<file path="config.mk">
export PLATFORM = asap7
export DESIGN_NAME = mpuf_eval_ctrl
export DESIGN_NICKNAME = d
export VERILOG_FILES = /design/src/rtl/mpuf_pkg.sv /design/src/rtl/mpuf_vote_acc.sv /design/src/rtl/mpuf_eval_ctrl.sv
export SDC_FILE = /design/constraint.sdc
export NUM_CORES = 1
export LEC_CHECK = 0
export BUFFER_PORTS_ARGS = -buffer_cell BUFx4_ASAP7_75t_R
export CAP_MARGIN = 25
export CORE_MARGIN = 3
export CORE_UTILIZATION = 48
export CORNER = BC
export DETAILED_ROUTE_END_ITERATION = 16
export PLACE_DENSITY = 0.76
export SETUP_SLACK_MARGIN = 20.0
export SLEW_MARGIN = 20
export SYNTH_ARGS = -nofsm -noshare
export SYNTH_HDL_FRONTEND = slang
export SYNTH_SLANG_ARGS = --single-unit
</file>
<file path="constraint.sdc">
# times in ps, capacitances in fF
create_clock -name clk -period 213 [get_ports clk]
set_clock_uncertainty 5 [all_clocks]
set_input_delay 31.95 -clock clk [delete_from_list [all_inputs] [get_ports clk]]
set_output_delay 31.95 -clock clk [all_outputs]
set_load 2 [all_outputs]
</file>
<file path="src/rtl/mpuf_pkg.sv">
// Shared types and helpers for the multi-PUF evaluation controller.
package mpuf_pkg;

   localparam int unsigned DEF_CW = 32;
   localparam int unsigned DEF_RW = 32;

   typedef enum logic [2:0] {
      ST_IDLE   = 3'd0,
      ST_CLEAR  = 3'd1,
      ST_SETTLE = 3'd2,
      ST_SAMPLE = 3'd3,
      ST_DONE   = 3'd4
   } state_t;

   // Cycles spent per vote round: clear pulse, settle wait, one sample cycle.
   function automatic int unsigned round_len(input int unsigned clr_cyc,
                                             input int unsigned settle_cyc);
      return clr_cyc + settle_cyc + 1;
   endfunction

   function automatic int unsigned clog2(input int unsigned v);
      int unsigned r = 0;
      int unsigned x = 1;
      while (x < v) begin
         x = x << 1;
         r++;
      end
      return r;
   endfunction

endpackage

</file>
<file path="src/rtl/mpuf_vote_acc.sv">
// Per-bit vote counters; majority and disagreement flags reflect the count
// including the sample being accumulated this cycle.
module mpuf_vote_acc
   import mpuf_pkg::*;
#(
   parameter int unsigned RW    = DEF_RW,
   parameter int unsigned NVOTE = 3
) (
   input  logic          clk,
   input  logic          clr,
   input  logic          start,
   input  logic          acc,
   input  logic [RW-1:0] o,
   output logic [RW-1:0] resp_c,
   output logic [RW-1:0] unstable_c
);

   localparam int unsigned CNW = clog2(NVOTE + 1);

   logic [CNW-1:0] cnt     [RW];
   logic [CNW-1:0] cnt_nxt [RW];

   always_comb begin
      for (int i = 0; i < int'(RW); i++) begin
         cnt_nxt[i]    = cnt[i] + (acc ? CNW'(o[i]) : CNW'(0));
         resp_c[i]     = cnt_nxt[i] > CNW'(NVOTE / 2);
         unstable_c[i] = (cnt_nxt[i] != CNW'(0)) && (cnt_nxt[i] != CNW'(NVOTE));
      end
   end

   always_ff @(posedge clk) begin
      if (clr || start) begin
         for (int i = 0; i < int'(RW); i++) cnt[i] <= '0;
      end else if (acc) begin
         for (int i = 0; i < int'(RW); i++) cnt[i] <= cnt_nxt[i];
      end
   end

endmodule

</file>
<file path="src/rtl/mpuf_eval_ctrl.sv">
// Sequences NVOTE clear/settle/sample rounds of the PUF array for one challenge
// and returns the majority response plus an unstable-bit mask.
module mpuf_eval_ctrl
   import mpuf_pkg::*;
#(
   parameter int unsigned CW         = DEF_CW,
   parameter int unsigned RW         = DEF_RW,
   parameter int unsigned CLR_CYC    = 2,
   parameter int unsigned SETTLE_CYC = 5,
   parameter int unsigned NVOTE      = 3
) (
   input  logic          clk,
   input  logic          clr,
   input  logic          chal_valid,
   output logic          chal_ready,
   input  logic [CW-1:0] chal,
   output logic [CW-1:0] puf_c,
   output logic          puf_clear,
   output logic          puf_clr,
   input  logic [RW-1:0] puf_o,
   output logic          resp_valid,
   input  logic          resp_ready,
   output logic [RW-1:0] resp,
   output logic [RW-1:0] unstable,
   output logic          busy
);

   localparam int unsigned PH_MAX = (CLR_CYC > SETTLE_CYC) ? CLR_CYC : SETTLE_CYC;
   localparam int unsigned PW     = (clog2(PH_MAX) < 1) ? 1 : clog2(PH_MAX);
   localparam int unsigned IW     = (clog2(NVOTE) < 1) ? 1 : clog2(NVOTE);

   if (NVOTE < 1 || (NVOTE % 2) == 0) begin : g_bad_nvote
      $error("mpuf_eval_ctrl: NVOTE must be odd and >= 1");
   end
   if (CLR_CYC < 1 || SETTLE_CYC < 1) begin : g_bad_timing
      $error("mpuf_eval_ctrl: CLR_CYC and SETTLE_CYC must be >= 1");
   end

   state_t          state, state_nxt;
   logic [PW-1:0]   phase, phase_nxt;
   logic [IW-1:0]   rnd, rnd_nxt;
   logic            accept, vote_acc, load_resp, ready_q;
   logic [RW-1:0]   resp_c, unstable_c;

   mpuf_vote_acc #(.RW(RW), .NVOTE(NVOTE)) u_vote (
      .clk        (clk),
      .clr        (clr),
      .start      (accept),
      .acc        (vote_acc),
      .o          (puf_o),
      .resp_c     (resp_c),
      .unstable_c (unstable_c)
   );

   // ready is forced low while reset is asserted so no challenge slips in
   assign chal_ready = ready_q & ~clr;

   always_ff @(posedge clk) begin
      if (clr) begin
         state <= ST_IDLE;
         phase <= '0;
         rnd   <= '0;
      end else begin
         state <= state_nxt;
         phase <= phase_nxt;
         rnd   <= rnd_nxt;
      end
   end

   always_comb begin
      state_nxt = state;
      phase_nxt = phase;
      rnd_nxt   = rnd;
      accept    = 1'b0;
      vote_acc  = 1'b0;
      load_resp = 1'b0;
      case (state)
         ST_IDLE: begin
            if (chal_valid && chal_ready) begin
               accept    = 1'b1;
               phase_nxt = '0;
               rnd_nxt   = '0;
               state_nxt = ST_CLEAR;
            end
         end
         ST_CLEAR: begin
            if (phase == PW'(CLR_CYC - 1)) begin
               phase_nxt = '0;
               state_nxt = ST_SETTLE;
            end else begin
               phase_nxt = phase + PW'(1);
            end
         end
         ST_SETTLE: begin
            if (phase == PW'(SETTLE_CYC - 1)) begin
               phase_nxt = '0;
               state_nxt = ST_SAMPLE;
            end else begin
               phase_nxt = phase + PW'(1);
            end
         end
         ST_SAMPLE: begin
            vote_acc = 1'b1;
            if (rnd == IW'(NVOTE - 1)) begin
               load_resp = 1'b1;
               state_nxt = ST_DONE;
            end else begin
               rnd_nxt   = rnd + IW'(1);
               state_nxt = ST_CLEAR;
            end
         end
         ST_DONE: begin
            if (resp_ready) state_nxt = ST_IDLE;
         end
         default: state_nxt = ST_IDLE;
      endcase
   end

   // Status outputs are registered from the next state so they align with it.
   always_ff @(posedge clk) begin
      if (clr) begin
         ready_q    <= 1'b1;
         busy       <= 1'b0;
         puf_clear  <= 1'b0;
         puf_clr    <= 1'b0;
         resp_valid <= 1'b0;
         puf_c      <= '0;
         resp       <= '0;
         unstable   <= '0;
      end else begin
         ready_q    <= (state_nxt == ST_IDLE);
         busy       <= (state_nxt != ST_IDLE);
         puf_clear  <= (state_nxt == ST_CLEAR);
         puf_clr    <= (state_nxt == ST_CLEAR);
         resp_valid <= (state_nxt == ST_DONE);
         if (accept) puf_c <= chal;
         if (load_resp) begin
            resp     <= resp_c;
            unstable <= unstable_c;
         end
      end
   end

endmodule
</file>
# Word level (Yosys, flattened, before mapping)
# Memory sizes are Yosys's and may differ from the RTL's.
# Index checks and enable logic that the tools add are counted.
totals:
  ff_bits: 108
  ramBits: 64
  in_bits: 68
  out_inout_bits: 101
  word_cells: 314
  n_memories: 1
classes:
  addsub: 34
  order_cmp: 32
  eq_ne: 43
  mux: 87
  bitwise: 34
  reduce_logical: 73
mem_list:
  columns: ["name", "depth", "width", "read_ports", "rd_ports_with_merged_regs", "wr", "line_no", "rtl"]
  rows:
  - ["u_vote.cnt", 32, 2, 32, 0, 32, "mpuf_vote_acc.sv:20", "logic [CNW-1:0] cnt [RW];"]
op_table:
  columns: ["cell", "n"]
  rows:
  - ["$mux 2", 34]
  - ["$ne 2x2->1 const B", 34]
  - ["$reduce_bool 2->1", 33]
  - ["$add 2x2->2", 32]
  - ["$gt 2x1->1 const B", 32]
  - ["$mux 1", 42]
  - ["$logic_and 1x1->1", 33]
  - ["$or 1x1->1", 32]
  - ["$mux 3", 8]
  - ["$pmux 3 s5", 1]
  - ["$eq 3x1->1 const B", 3]
  - ["$eq 3x3->1 const B", 3]
  - ["$pmux 3 s3", 1]
  - ["$eq 3x2->1 const B", 2]
  - ["$logic_not 3->1", 2]
  - ["$reduce_bool 3->1", 2]
  - ["$pmux 2 s2", 1]
  - ["$add 3x1->3 const B", 1]
  - ["$reduce_and 3->1", 1]
  - ["$add 2x1->2 const B", 1]
  - ["$eq 2x2->1 const B", 1]
  - ["$reduce_and 2->1", 1]
  - ["$and 1x1->1", 1]
  - ["$logic_or 1x1->1", 1]
  - ["$not 1->1", 1]

# Depth between registers and ports, before layout
# Gate-level depths: netlist of run 1.
logic_depth:
  word_depth: 9
  ltp_mapped: 8

# Hierarchy
# A second synthesis of run 1 with hierarchy kept.
hier_totals:
  cells_unflattened: 896
  area_unflattened_um2: 119.192
modules_own_cells:
  columns: ["mod", "n_inst", "cells_per_inst", "area_each_um2"]
  rows:
  - ["mpuf_eval_ctrl", 1, 501, 65.654]
  - ["mpuf_vote_acc", 1, 395, 53.538]

# Worst setup path after synthesis of run 1
# No wires, ideal clock.
synth_timing:
  path_type: "register to register"
  startpoint: "register state[0]"
  endpoint: "register unstable[11]"
  setup_time_ps: 15.2
  arrival_ps: 171.9
  path_slack_ps: 20.9
  stages_incl_launch_ff: 9
  path_buffers: 3
  period_less_slack_ps: 192.1
  path_cell_list: "DFFHQNx1 BUFx6f NOR2x1 AND2x2 BUFx4f BUFx6f AOI21x1 XOR2x2 OA211x2"
synth_between:
  elab_chain_len: 6
synth_rtl:
  columns: ["item", "line_no", "rtl"]
  rows:
  - ["start: declaration", "mpuf_eval_ctrl.sv:39", "state_t state, state_nxt;"]
  - ["start signal: assignment", "mpuf_eval_ctrl.sv:64", "state <= state_nxt;"]
  - ["$eq 3x2->1 (*)", "mpuf_eval_ctrl.sv:77", "case (state)"]
  - ["$mux 1", "mpuf_eval_ctrl.sv:77", null]
  - ["$mux 1", "mpuf_vote_acc.sv:25", "cnt_nxt[i] = cnt[i] + (acc ? CNW'(o[i]) : CNW'(0));"]
  - ["$add 2x2->2", "mpuf_vote_acc.sv:25", null]
  - ["$ne 2x2->1 or $reduce_bool 2->1 (tied branches)", "mpuf_vote_acc.sv:27", "unstable_c[i] = (cnt_nxt[i] != CNW'(0)) && (cnt_nxt[i] != CNW'(NVOTE));"]
  - ["$logic_and 1x1->1", "mpuf_vote_acc.sv:27", null]
  - ["end signal: assignment", "mpuf_eval_ctrl.sv:139", "unstable <= unstable_c;"]
  - ["end: declaration", "mpuf_eval_ctrl.sv:24", "output logic [RW-1:0] unstable,"]
# Mark *: on every way between the ends. The rest lies on a longest branch, timed or not.
# A chain may end at the register's enable or synchronous reset.

# Worst setup path in the final report of run 1
layout_timing:
  startpoint: "register state[1]"
  endpoint: "register unstable[25]"
# The elaborated chain is that of the path after synthesis.

==> reports/results.tsv, run 1 <==
stage	metric	value	unit
pwr	p_clk_frac	0.425	
floorplanning	io_pins	169	
detailed_routing	drt_iter0_drc	160	
floorplanning	start_util	0.4908	
place	io_buffers	168	
timing	rsz0062_at_grt	yes	
pwr	leakage	0.09777	uW
clocking	cts_tree	done	
clocking	path_clk_slew	14	ps
timing	slew_headroom	0.6316	
critical_path	slowest_delay	45	ps
critical_path	cp-end-kind	flip-flop	
critical_path	path_cells	OR2x2 -> OR4x2 -> BUFx12f -> NAND2x1 -> OA211x2	
timing	finalSetupViolCount	0	
yosys	synthTopCellsByArea	DFFHQNx1 (45%), XOR2x2 (6.4%), OA211x2 (6.4%)	
detailed_routing	vias	7858	
pwr	max-vdd-ir-drop	0.008530	V
detailed_routing	post-route-drc-count	0	
timing	drv_slew	0	
timing	setup-tns-final	0	ps
yosys	synth_top_area_cell	DFFHQNx1	
pwr	p_sw_frac	0.2611	
yosys	ys_seq_area_frac	0.4541	
pwr	p_per_area	19070	mW/mm^2
yosys	async_flop_share	0	
finish	multi_input_area	48.92	sq um
finish	register_area	49.88	sq um
clocking	cts_max_level	4	
floorplanning	die_h	21.12	microns
yosys	yosysTopAreaCellShare	0.4541	
yosys	synth_ff_type	DFFHQNx1	
yosys	synth_nets	896	
clocking	numCtsBuffers	17	
yosys	syn_inst	828	
global_routing	grt_max_degree	43	
detailed_routing	drt.antenna.violating_nets	0	
clocking	root_buffer	BUFx4	
timing	fin_crit	192.9	ps
yosys	ys_warn_count	1	
critical_path	crit_required	262	ps
global_routing	grt_pass1_vias	7338	
critical_path	worstPathMaxFanout	29	
timing	worst_pin_slew	117.9	ps
detailed_routing	wl_per_cell	2.097	microns
finish	n_fill_cell	1060	
pwr	power.switching	717.4	uW
detailed_routing	via_per_inst	6.446	
yosys	synth_cell_types	27	
detailed_routing	dr.pass1.iters	4	
global_routing	grt_use_total	0.06686	
floorplanning	die_x	21.12	microns
pwr	comb_power_share	0.118	
finish	fin_nets	1164	
global_routing	grt_pass1_wl	3.887	mm
floorplanning	rows	55	
pwr	total_power	2747	uW
critical_path	path_delay_family	simple AND/OR/NAND/NOR gates	
critical_path	cp_num_buf_inv	1	
critical_path	arrival	242	ps
global_routing	gr-total-overflow	0	
timing	period_share	0.9056	
critical_path	setup.worst_path.start_class	flip-flop	
yosys	ys_seq_elements	171	
pwr	internal_power	2030	uW
clocking	cts_sinks	171	
critical_path	crit_type	reg2reg	
yosys	syn_area	109.8	sq um
job	maxCapViolCount	0	
finish	area_growth	31.22	%
place	place_congestion	0.5404	
outcome	status	finished, final reports clean	
floorplanning	dieArea	446.2	sq um
clocking	clk_latency	63	ps
place	dpl.hpwl	1.858	mm
pwr	seq_power_share	0.457	
timing	fmax	5184	MHz
floorplanning	core	223.7	sq um
finish	layout-drive-gt1-share	0.4581	
timing	finalHoldViolations	0	
finish	n_antenna_cell	0	
critical_path	slowest_stage	DFFHQNx1	
clocking	clockBufferDepth	2	
yosys	avgSynthCellArea	0.1326	sq um
detailed_routing	drt-total-wl	2.556	mm
hold_path	min_path_type	in2reg	
## worst reg2reg max path, stage delays in order (launching register included)
cell and delay [ps]:
DFFHQNx1 45, OR2x2 22, OR4x2 41, BUFx12f 21
NAND2x1 29, OA211x2 21
## stage by stage
stage | instance area, sq um | hold slack [ps] | std cells | util | worst slack, ps
6_report | 144.1 | 2.751 | 1219 | 0.6440 | 20.12
5_1_grt | 144.1 | 0.3703 | 1219 | 0.6440 | 17.40
4_1_cts | 143.0 | 0.2345 | 1214 | 0.6394 | 18.81
3_5_place_dp | 128.5 | 40.34 | 1080 | 0.5745 | 5.636
3_3_place_gp | 128.5 | 40.23 | 1080 | 0.5745 | 9.236
2_1_floorplan | 109.8 | 38.03 | 828 | - | 20.92
## synthesized netlist by cell type, types with 2 or more instances
| cell type | n |
|---|---|
| AND2x2 | 38 |
| AND3x1 | 35 |
| AND4x1 | 2 |
| AND5x1 | 2 |
| AO21x1 | 70 |
| AO22x1 | 22 |
| AOI21x1 | 35 |
| BUFx2 | 35 |
| BUFx3 | 13 |
| BUFx4f | 2 |
| BUFx6f | 4 |
| DFFHQNx1 | 171 |
| INVx1 | 151 |
| NAND2x1 | 35 |
| NOR2x1 | 39 |
| OA211x2 | 60 |
| OA21x2 | 4 |
| OAI21x1 | 13 |
| OR3x1 | 26 |
| XNOR2x2 | 21 |
| XOR2x2 | 44 |
## layer usage
metal  vias to the layer above  global-route usage  routed length [microns]
M5                           0             0.02673                      141
M3                         435              0.1242                     1153
M2                        4122              0.1420                      960
M7                           -                   0                        0
M1                        3194                   -                        -
M4                         107             0.03494                      301
M6                           0                   0                        0
## repair_timing
item	4_1_cts	5_1_grt
pin swaps	1	3
setup buffers	6	3
hold buffers	95	1
gates resized for setup	9	11
setup endpoints to repair	25	38
gates cloned	1	1
hold endpoints to repair	65	1
## state kept, by name (all words and copies together) (netlist names)
| signal | cells |
|---|---|
| puf_clr | 1 |
| ready_q | 1 |
| phase | 3 |
| u_vote.cnt | 64 |
| busy | 1 |
| unstable | 32 |
| resp | 32 |
| puf_c | 32 |
| state | 3 |
| rnd | 2 |
## layout by cell type (no fill, tap or decap), types with 2 or more instances in the layout
| cell | Yosys | routed |
|---|---|---|
| NAND2x1 | 35 | 34 |
| DFFHQNx1 | 171 | 170 |
| OR3x1 | 26 | 26 |
| XNOR2x2 | 21 | 21 |
| BUFx2 | 35 | 96 |
| BUFx6f | 4 | 8 |
| XOR2x2 | 44 | 44 |
| AND5x1 | 2 | 2 |
| BUFx10 | 0 | 17 |
| INVx1 | 151 | 150 |
| AOI21x1 | 35 | 35 |
| AO21x1 | 70 | 70 |
| INVx5 | 0 | 3 |
| BUFx4f | 2 | 2 |
| BUFx12f | 0 | 3 |
| AO22x1 | 22 | 22 |
| CKINVDCx6p67 | 0 | 2 |
| OA211x2 | 60 | 60 |
| AND2x2 | 38 | 38 |
| BUFx4 | 0 | 169 |
| INVx8 | 0 | 2 |
| BUFx3 | 13 | 25 |
| NOR2x1 | 39 | 39 |
| AND3x1 | 35 | 35 |
| INVx6 | 0 | 3 |
| OAI21x1 | 13 | 13 |
| OA21x2 | 4 | 4 |
## power by group through the flow
stage	logic [uW]	clock network (uW)	registers, uW
4_1_cts	315	1180	1260
6_report	325	1170	1250
3_5_place_dp	268	0	1300
5_1_grt	339	1210	1250
2_1_floorplan	168	0	1290
3_3_place_gp	267	0	1300
## path summary, 6_finish.rpt
path / start / end / slack [ps] / cells after the start
worst min register to register: unstable[3]$_SDFFE_PP0P_ / unstable[3]$_SDFFE_PP0P_ / 41 / 2
worst min-delay path: chal[4] / puf_c[4]$_SDFFE_PP0P_ / 3 / 3
worst max-delay path: state[1]$_SDFF_PP0_ / unstable[25]$_SDFFE_PP0P_ / 20 / 5
worst max register to register: state[1]$_SDFF_PP0_ / unstable[25]$_SDFFE_PP0P_ / 20 / 5
## cell families (layout without fill, tap and decap cells)
| family | Yosys count | after routing | synth area share |
|---|---|---|---|
| AOI/OAI and AO/OA | 206 | 206 | 0.2037 |
| buffers and inverters | 205 | 486 | 0.1012 |
| and+or+nand+nor | 181 | 181 | 0.1461 |
| DFF | 171 | 171 | 0.4541 |
| xor gates and xnor gates | 65 | 65 | 0.09494 |
## area by class of cell
cell class                 instances  area share
clock buffer                      19     0.02803
multi-input combinational        452      0.3395
timing repair buffer             303      0.1994
tap                              110     0.02226
clock inverter                    13     0.01872
sequential                       171      0.3462
inverter                         151     0.04594
Note: power is estimated with default switching activity, not from simulation.
==> run 2, diff against run 1 <==
--- a/config.mk
+++ b/config.mk
@@ -11,7 +11,8 @@
 export CORE_UTILIZATION = 48
 export CORNER = BC
 export DETAILED_ROUTE_END_ITERATION = 16
-export PLACE_DENSITY = 0.76
+export MAX_ROUTING_LAYER = M5
+export PLACE_DENSITY = 0.79
 export SETUP_SLACK_MARGIN = 20.0
 export SLEW_MARGIN = 20
 export SYNTH_ARGS = -nofsm -noshare
==> constraint.sdc (replaced) <==
# times in ps, capacitances in fF
create_clock -name clk -period 160 [get_ports clk]
set_clock_uncertainty 5 [all_clocks]
set_input_delay 24 -clock clk [delete_from_list [all_inputs] [get_ports clk]]
set_output_delay 24 -clock clk [all_outputs]
set_load 2 [all_outputs]
==> reports/results.tsv, run 2 (same netlist as run 1, synthesis figures left out) <==
stage	metric	value	unit	change
critical_path	crit_type	reg2reg		unchanged
global_routing	use_m2	0.1675		was 0.1420
finish	layout_commonest_cell	DFFHQNx1		unchanged
floorplanning	io_pins	169		unchanged
clocking	clk_latency	63	ps	about the same
pwr	max-vdd-ir-drop	0.009981	V	was 0.008530 V
hold_path	min_path_type	in2reg		unchanged
hold_path	holdPathStages	4		was 3
job	maxCapViolCount	0		unchanged
timing	worst_pin_slew	49.57	ps	was 117.9 ps
finish	fin_nets	1352		was 1164
pwr	comb_power_share	0.165		was 0.118
global_routing	gr-total-overflow	0		unchanged
detailed_routing	post-route-drc-count	0		unchanged
floorplanning	die_x	21.12	microns	unchanged
global_routing	use_m4	0.04195		was 0.03494
place	place_congestion	0.5686		was 0.5404
critical_path	rrSetupSlack	-35	ps	was 20 ps
detailed_routing	vias	9142		was 7858
outcome	violations	negative setup slack		
finish	multi_input_area	52.43	sq um	was 48.92 sq um
detailed_routing	via_per_inst	6.502		was 6.446
timing	postLayoutSetupSlackWorst	-34.60	ps	was 20.12 ps
clocking	cts_sinks	171		unchanged
timing	setup-tns-final	-4171	ps	was 0 ps
timing	rsz0062_at_grt	yes		unchanged
finish	n_antenna_cell	0		unchanged
place	io_buffers	168		unchanged
floorplanning	dieArea	446.2	sq um	unchanged
pwr	internal_power	2804	uW	was 2030 uW
global_routing	grtUsagem3	0.1610		was 0.1242
detailed_routing	drt_iter0_drc	212		was 160
clocking	numCtsBuffers	17		unchanged
finish	fin_util	0.7526		was 0.6440
finish	layout-drive-gt1-share	0.5718		was 0.4581
finish	final_area	168.4	sq um	was 144.1 sq um
finish	register_area	49.88	sq um	unchanged
floorplanning	die_h	21.12	microns	unchanged
clocking	path_clk_slew	13	ps	was 14 ps
timing	slew_headroom	0.8451		was 0.6316
outcome	status	finished, violations left		was finished, final reports clean
finish	mostFrequentLayoutCells	DFFHQNx1 (170), BUFx3 (148), INVx1 (140)		was DFFHQNx1 (170), BUFx4 (169), INVx1 (150)
pwr	power.switching	969.4	uW	was 717.4 uW
critical_path	r2r_end	resp[23]$_SDFFE_PP0P_		was unstable[25]$_SDFFE_PP0P_
detailed_routing	dr.pass1.iters	4		unchanged
finish	area_growth	53.34	%	was 31.22%
critical_path	setup.worst_path.start_class	flip-flop		unchanged
finish	n_fill_cell	858		was 1060
critical_path	reg2reg_depth	5		unchanged
detailed_routing	drt.antenna.violating_nets	0		unchanged
floorplanning	start_util	0.4908		unchanged
floorplanning	core	223.7	sq um	unchanged
global_routing	grt_pass1_wl	4.619	mm	was 3.887 mm
global_routing	grt_pass1_vias	8425		was 7338
clocking	cts_max_level	4		unchanged
global_routing	grt_max_degree	34		was 43
timing	fin_crit	194.6	ps	was 192.9 ps
critical_path	cp-end-kind	flip-flop		unchanged
place	post_dp_cell_area	134.1	sq um	was 128.5 sq um
detailed_routing	wl_per_cell	2.288	microns	was 2.097 microns
pwr	p_sw_frac	0.2569		was 0.2611
finish	largest_reg_flops	64		unchanged
clocking	clockBufferDepth	2		unchanged
global_routing	grt_use_total	0.1041		was 0.06686
hold_path	min_from	clr		was chal[4]
detailed_routing	drt-total-wl	3.217	mm	was 2.556 mm
timing	period_share	1.216		was 0.9056
timing	finalSetupViolCount	175		was 0
clocking	cts_tree	done		unchanged
pwr	leakage	0.1305	uW	was 0.09777 uW
timing	finalHoldViolations	0		unchanged
clocking	root_buffer	BUFx4		unchanged
timing	fmax	5139	MHz	was 5184 MHz
finish	regMostFlops	u_vote.cnt		unchanged
critical_path	crit_required	215	ps	was 262 ps
pwr	p_clk_frac	0.392		was 0.425
critical_path	arrival	249	ps	was 242 ps
pwr	total_power	3774	uW	was 2747 uW
floorplanning	rows	55		unchanged
global_routing	gr-max-usage-layer	M2		unchanged
place	placed_cells	1130		was 1080
finish	stdcell_count	1406		was 1219
critical_path	worstPathMaxFanout	13		was 29
critical_path	reg2reg_from	state[0]$_SDFF_PP0_		was state[1]$_SDFF_PP0_
pwr	seq_power_share	0.444		was 0.457
pwr	p_per_area	22410	mW/mm^2	was 19070 mW/mm^2
hold_path	min_to	rnd[0]$_SDFFE_PP0P_		was puf_c[4]$_SDFFE_PP0P_
place	dpl.hpwl	1.934	mm	was 1.858 mm
timing	drv_slew	0		unchanged
-- run 2: area by class of cell --
class | count | share of cell area
Sequential cell | 171 | 0.2962
Clock buffer | 19 | 0.02399
Timing Repair Buffer | 491 | 0.2967
Inverter | 151 | 0.04035
Clock inverter | 12 | 0.01230
Multi-Input combinational cell | 452 | 0.3114
Tap cell | 110 | 0.01905
-- run 2: power by group through the flow --
stage	logic [uW]	registers (uW)	clock network, uW
6_report	622	1670	1480
2_1_floorplan	237	1720	0
3_3_place_gp	406	1720	0
4_1_cts	553	1670	1480
5_1_grt	641	1670	1530
3_5_place_dp	408	1720	0
-- run 2: what timing repair did --
| action | CTS | global route |
|---|---|---|
| pin swaps | 79 | 26 |
| resized for setup | 188 | 53 |
| hold buffers | 114 | 2 |
| hold endpoints to repair | 83 | 2 |
| setup buffers | 74 | 39 |
| endpoints found under the setup margin | 272 | 272 |
| gates cloned | 12 | 4 |
-- run 2: metal layers --
layer,up-vias,part of all wire,wire length [microns]
M6,0,0,0
M5,0,0.028,89
M2,4854,0.35,1121
M7,-,0,0
M4,108,0.13,429
M1,3569,-,-
M3,611,0.49,1576
-- run 2: worst max path at each step --
stage,from,to,slack (ps),cells after the start
detailed placement,state[0]$_SDFF_PP0_,unstable[9]$_SDFFE_PP0P_,-36,5
floorplan,state[0]$_SDFF_PP0_,unstable[12]$_SDFFE_PP0P_,-27,7
CTS,state[0]$_SDFF_PP0_,unstable[31]$_SDFFE_PP0P_,-28,6
global placement,state[0]$_SDFF_PP0_,unstable[19]$_SDFFE_PP0P_,-33,5
finish,state[0]$_SDFF_PP0_,resp[23]$_SDFFE_PP0P_,-35,5
global route,state[0]$_SDFF_PP0_,resp[23]$_SDFFE_PP0P_,-37,5
-- run 2: critical path: stages (launching register included) --
cell      delay [ps]
DFFHQNx2          52
OR2x2             22
OR4x2             35
BUFx6f            18
BUFx4             27
OA211x2           25
-- run 2: through the flow --
step | hold WS [ps] | setup WS [ps]
after floorplan | 29.71 | -27.30
after global placement | 39.94 | -32.55
after detailed placement | 40.08 | -35.55
after CTS | 0.1802 | -27.80
after global routing | 0.1084 | -37.38
final | 1.523 | -34.60
==> run 3, diff against run 2 <==
--- a/config.mk
+++ b/config.mk
@@ -13,6 +13,7 @@
 export DETAILED_ROUTE_END_ITERATION = 16
 export MAX_ROUTING_LAYER = M5
 export PLACE_DENSITY = 0.79
+export REMOVE_ABC_BUFFERS = 1
 export SETUP_SLACK_MARGIN = 20.0
 export SLEW_MARGIN = 20
 export SYNTH_ARGS = -nofsm -noshare
==> reports/results.tsv, run 3 (same netlist as run 1, synthesis figures left out) <==
stage	metric	value	unit	change
critical_path	crit_required	208	ps	was 215 ps
hold_path	min_path_type	in2reg		unchanged
finish	stdcell_count	1388		was 1406
detailed_routing	drt.antenna.violating_nets	0		unchanged
global_routing	grt_pass1_vias	8343		was 8425
critical_path	cp-end-kind	flip-flop		unchanged
floorplanning	die_h	21.12	microns	unchanged
detailed_routing	wl_per_cell	2.290	microns	was 2.288 microns
detailed_routing	vias	9047		was 9142
detailed_routing	dr.pass1.iters	4		unchanged
critical_path	cp_num_buf_inv	3		was 2
clocking	cts_tree	done		unchanged
finish	area_growth	48.81	%	was 53.34%
global_routing	gr-total-overflow	0		unchanged
place	post_dp_cell_area	133.2	sq um	was 134.1 sq um
finish	n_antenna_cell	0		unchanged
timing	slew_headroom	0.8237		was 0.8451
finish	layout-drive-gt1-share	0.5610		was 0.5718
clocking	numCtsBuffers	17		unchanged
finish	mostFrequentLayoutCells	DFFHQNx1 (170), INVx1 (145), BUFx2 (126)		was DFFHQNx1 (170), BUFx3 (148), INVx1 (140)
global_routing	grt_pass1_wl	4.560	mm	was 4.619 mm
detailed_routing	post-route-drc-count	0		unchanged
timing	drv_slew	0		unchanged
timing	finalHoldViolations	0		unchanged
critical_path	rrSetupSlack	-29	ps	was -35 ps
clocking	cts_sinks	171		unchanged
critical_path	crit_type	reg2reg		unchanged
clocking	cts_max_level	4		unchanged
floorplanning	dieArea	446.2	sq um	unchanged
floorplanning	io_pins	169		unchanged
pwr	p_per_area	22570	mW/mm^2	was 22410 mW/mm^2
timing	fin_crit	189.4	ps	was 194.6 ps
detailed_routing	drt_iter0_drc	125		was 212
timing	hold_ws	1.776	ps	was 1.523 ps
critical_path	arrival	238	ps	was 249 ps
place	place_congestion	0.5982		was 0.5686
finish	regMostFlops	u_vote.cnt		unchanged
critical_path	path_cells	BUFx3 -> AND4x2 -> BUFx6f -> NAND2x2 -> BUFx6f -> AND3x1 -> OA21x2		was OR2x2 -> OR4x2 -> BUFx6f -> BUFx4 -> OA211x2
outcome	violations	negative setup slack		unchanged
critical_path	slowest_stage	DFFHQNx2		unchanged
global_routing	grt_use_total	0.1025		was 0.1041
finish	layout_commonest_cell	DFFHQNx1		unchanged
timing	period_share	1.184		was 1.216
critical_path	setup.worst_path.start_class	flip-flop		unchanged
finish	final_area	163.4	sq um	was 168.4 sq um
finish	fin_nets	1333		was 1352
timing	setup-tns-final	-3682	ps	was -4171 ps
critical_path	slowest_delay	51	ps	was 52 ps
critical_path	path_delay_family	buffers and inverters		was simple AND/OR/NAND/NOR gates
clocking	clk_latency	64	ps	was 63 ps
clocking	path_clk_slew	15	ps	was 13 ps
outcome	status	finished, violations left		unchanged
critical_path	cpMostUsedCell	BUFx6f		
timing	postLayoutSetupSlackWorst	-29.37	ps	was -34.60 ps
place	dpl.hpwl	1.937	mm	was 1.934 mm
detailed_routing	via_per_inst	6.518		was 6.502
detailed_routing	drt-total-wl	3.179	mm	was 3.217 mm
timing	worst_pin_slew	56.40	ps	was 49.57 ps
timing	fmax	5281	MHz	was 5139 MHz
timing	rsz0062_at_grt	yes		unchanged
clocking	clockBufferDepth	2		unchanged
pwr	max-vdd-ir-drop	0.008729	V	was 0.009981 V
job	maxCapViolCount	0		unchanged
global_routing	grt_max_degree	40		was 34
clocking	root_buffer	BUFx4		unchanged
finish	largest_reg_flops	64		unchanged
floorplanning	start_util	0.4908		unchanged
timing	finalSetupViolCount	177		was 175
pwr	leakage	0.1263	uW	was 0.1305 uW
floorplanning	die_x	21.12	microns	unchanged
place	io_buffers	168		unchanged
finish	register_area	49.88	sq um	unchanged
place	placed_cells	1126		was 1130
floorplanning	rows	55		unchanged
finish	multi_input_area	50.64	sq um	was 52.43 sq um
finish	n_fill_cell	907		was 858
critical_path	worstPathMaxFanout	5		was 13
floorplanning	core	223.7	sq um	unchanged
run 3: report_power, final:
part / internal, uW / switching [uW] / total, uW
Sequential: 1660 / 14.6 / 1670
Combinational: 333 / 234 / 567
Clock: 742 / 706 / 1450
Total: 2730 / 954 / 3690
run 3: path summary, 6_finish.rpt:
path | cells after the start | end | startpoint
min | 5 | u_vote.cnt[14][2]$_SDFFCE_PP0P_ | puf_o[29]
max | 7 | rnd[0]$_SDFFE_PP0P_ | state[2]$_SDFF_PP0_
max reg2reg | 7 | rnd[0]$_SDFFE_PP0P_ | state[2]$_SDFF_PP0_
min reg2reg | 2 | unstable[2]$_SDFFE_PP0P_ | unstable[2]$_SDFFE_PP0P_
run 3: layout make-up:
cell class / instances / share of cell area
multi-input combinational: 452 / 0.3099
sequential: 171 / 0.3053
timing repair buffer: 472 / 0.2900
inverter: 151 / 0.04096
clock buffer: 20 / 0.02391
tap: 110 / 0.01963
clock inverter: 12 / 0.01035
run 3: tightest hold or removal path: cells and delay by family:
| kind | cells | cell delay (ps) |
|---|---|---|
| AO/OA/AOI/OAI | 1 | 9 |
| buffers and inverters | 3 | 36 |
| AND/OR/NAND/NOR | 1 | 13 |
run 3: per-stage QoR:
| step | setup WS, ps | power, uW | utilization |
|---|---|---|---|
| floorplan | -227.8 | 1912 | - |
| global placement | -30.27 | 2113 | 0.5953 |
| detailed placement | -33.31 | 2115 | 0.5953 |
| CTS | -24.70 | 3625 | 0.7061 |
| global route | -32.83 | 3766 | 0.7303 |
| finish | -29.37 | 3687 | 0.7303 |
run 3: timing repair:
item	in CTS	in global routing
setup buffers	60	25
gates resized for setup	186	49
hold buffers	111	13
cloned	14	7
hold endpoints to repair	85	13
endpoints found under the setup margin	272	272
pin swaps	34	41
run 3: routing by layer:
layer	share of wire	wire length (microns)	global-route usage
M2	0.37	1163	0.1696
M3	0.48	1524	0.1551
M4	0.12	379	0.03733
M7	0	0	-
M6	0	0	-
M5	0.035	111	0.02175
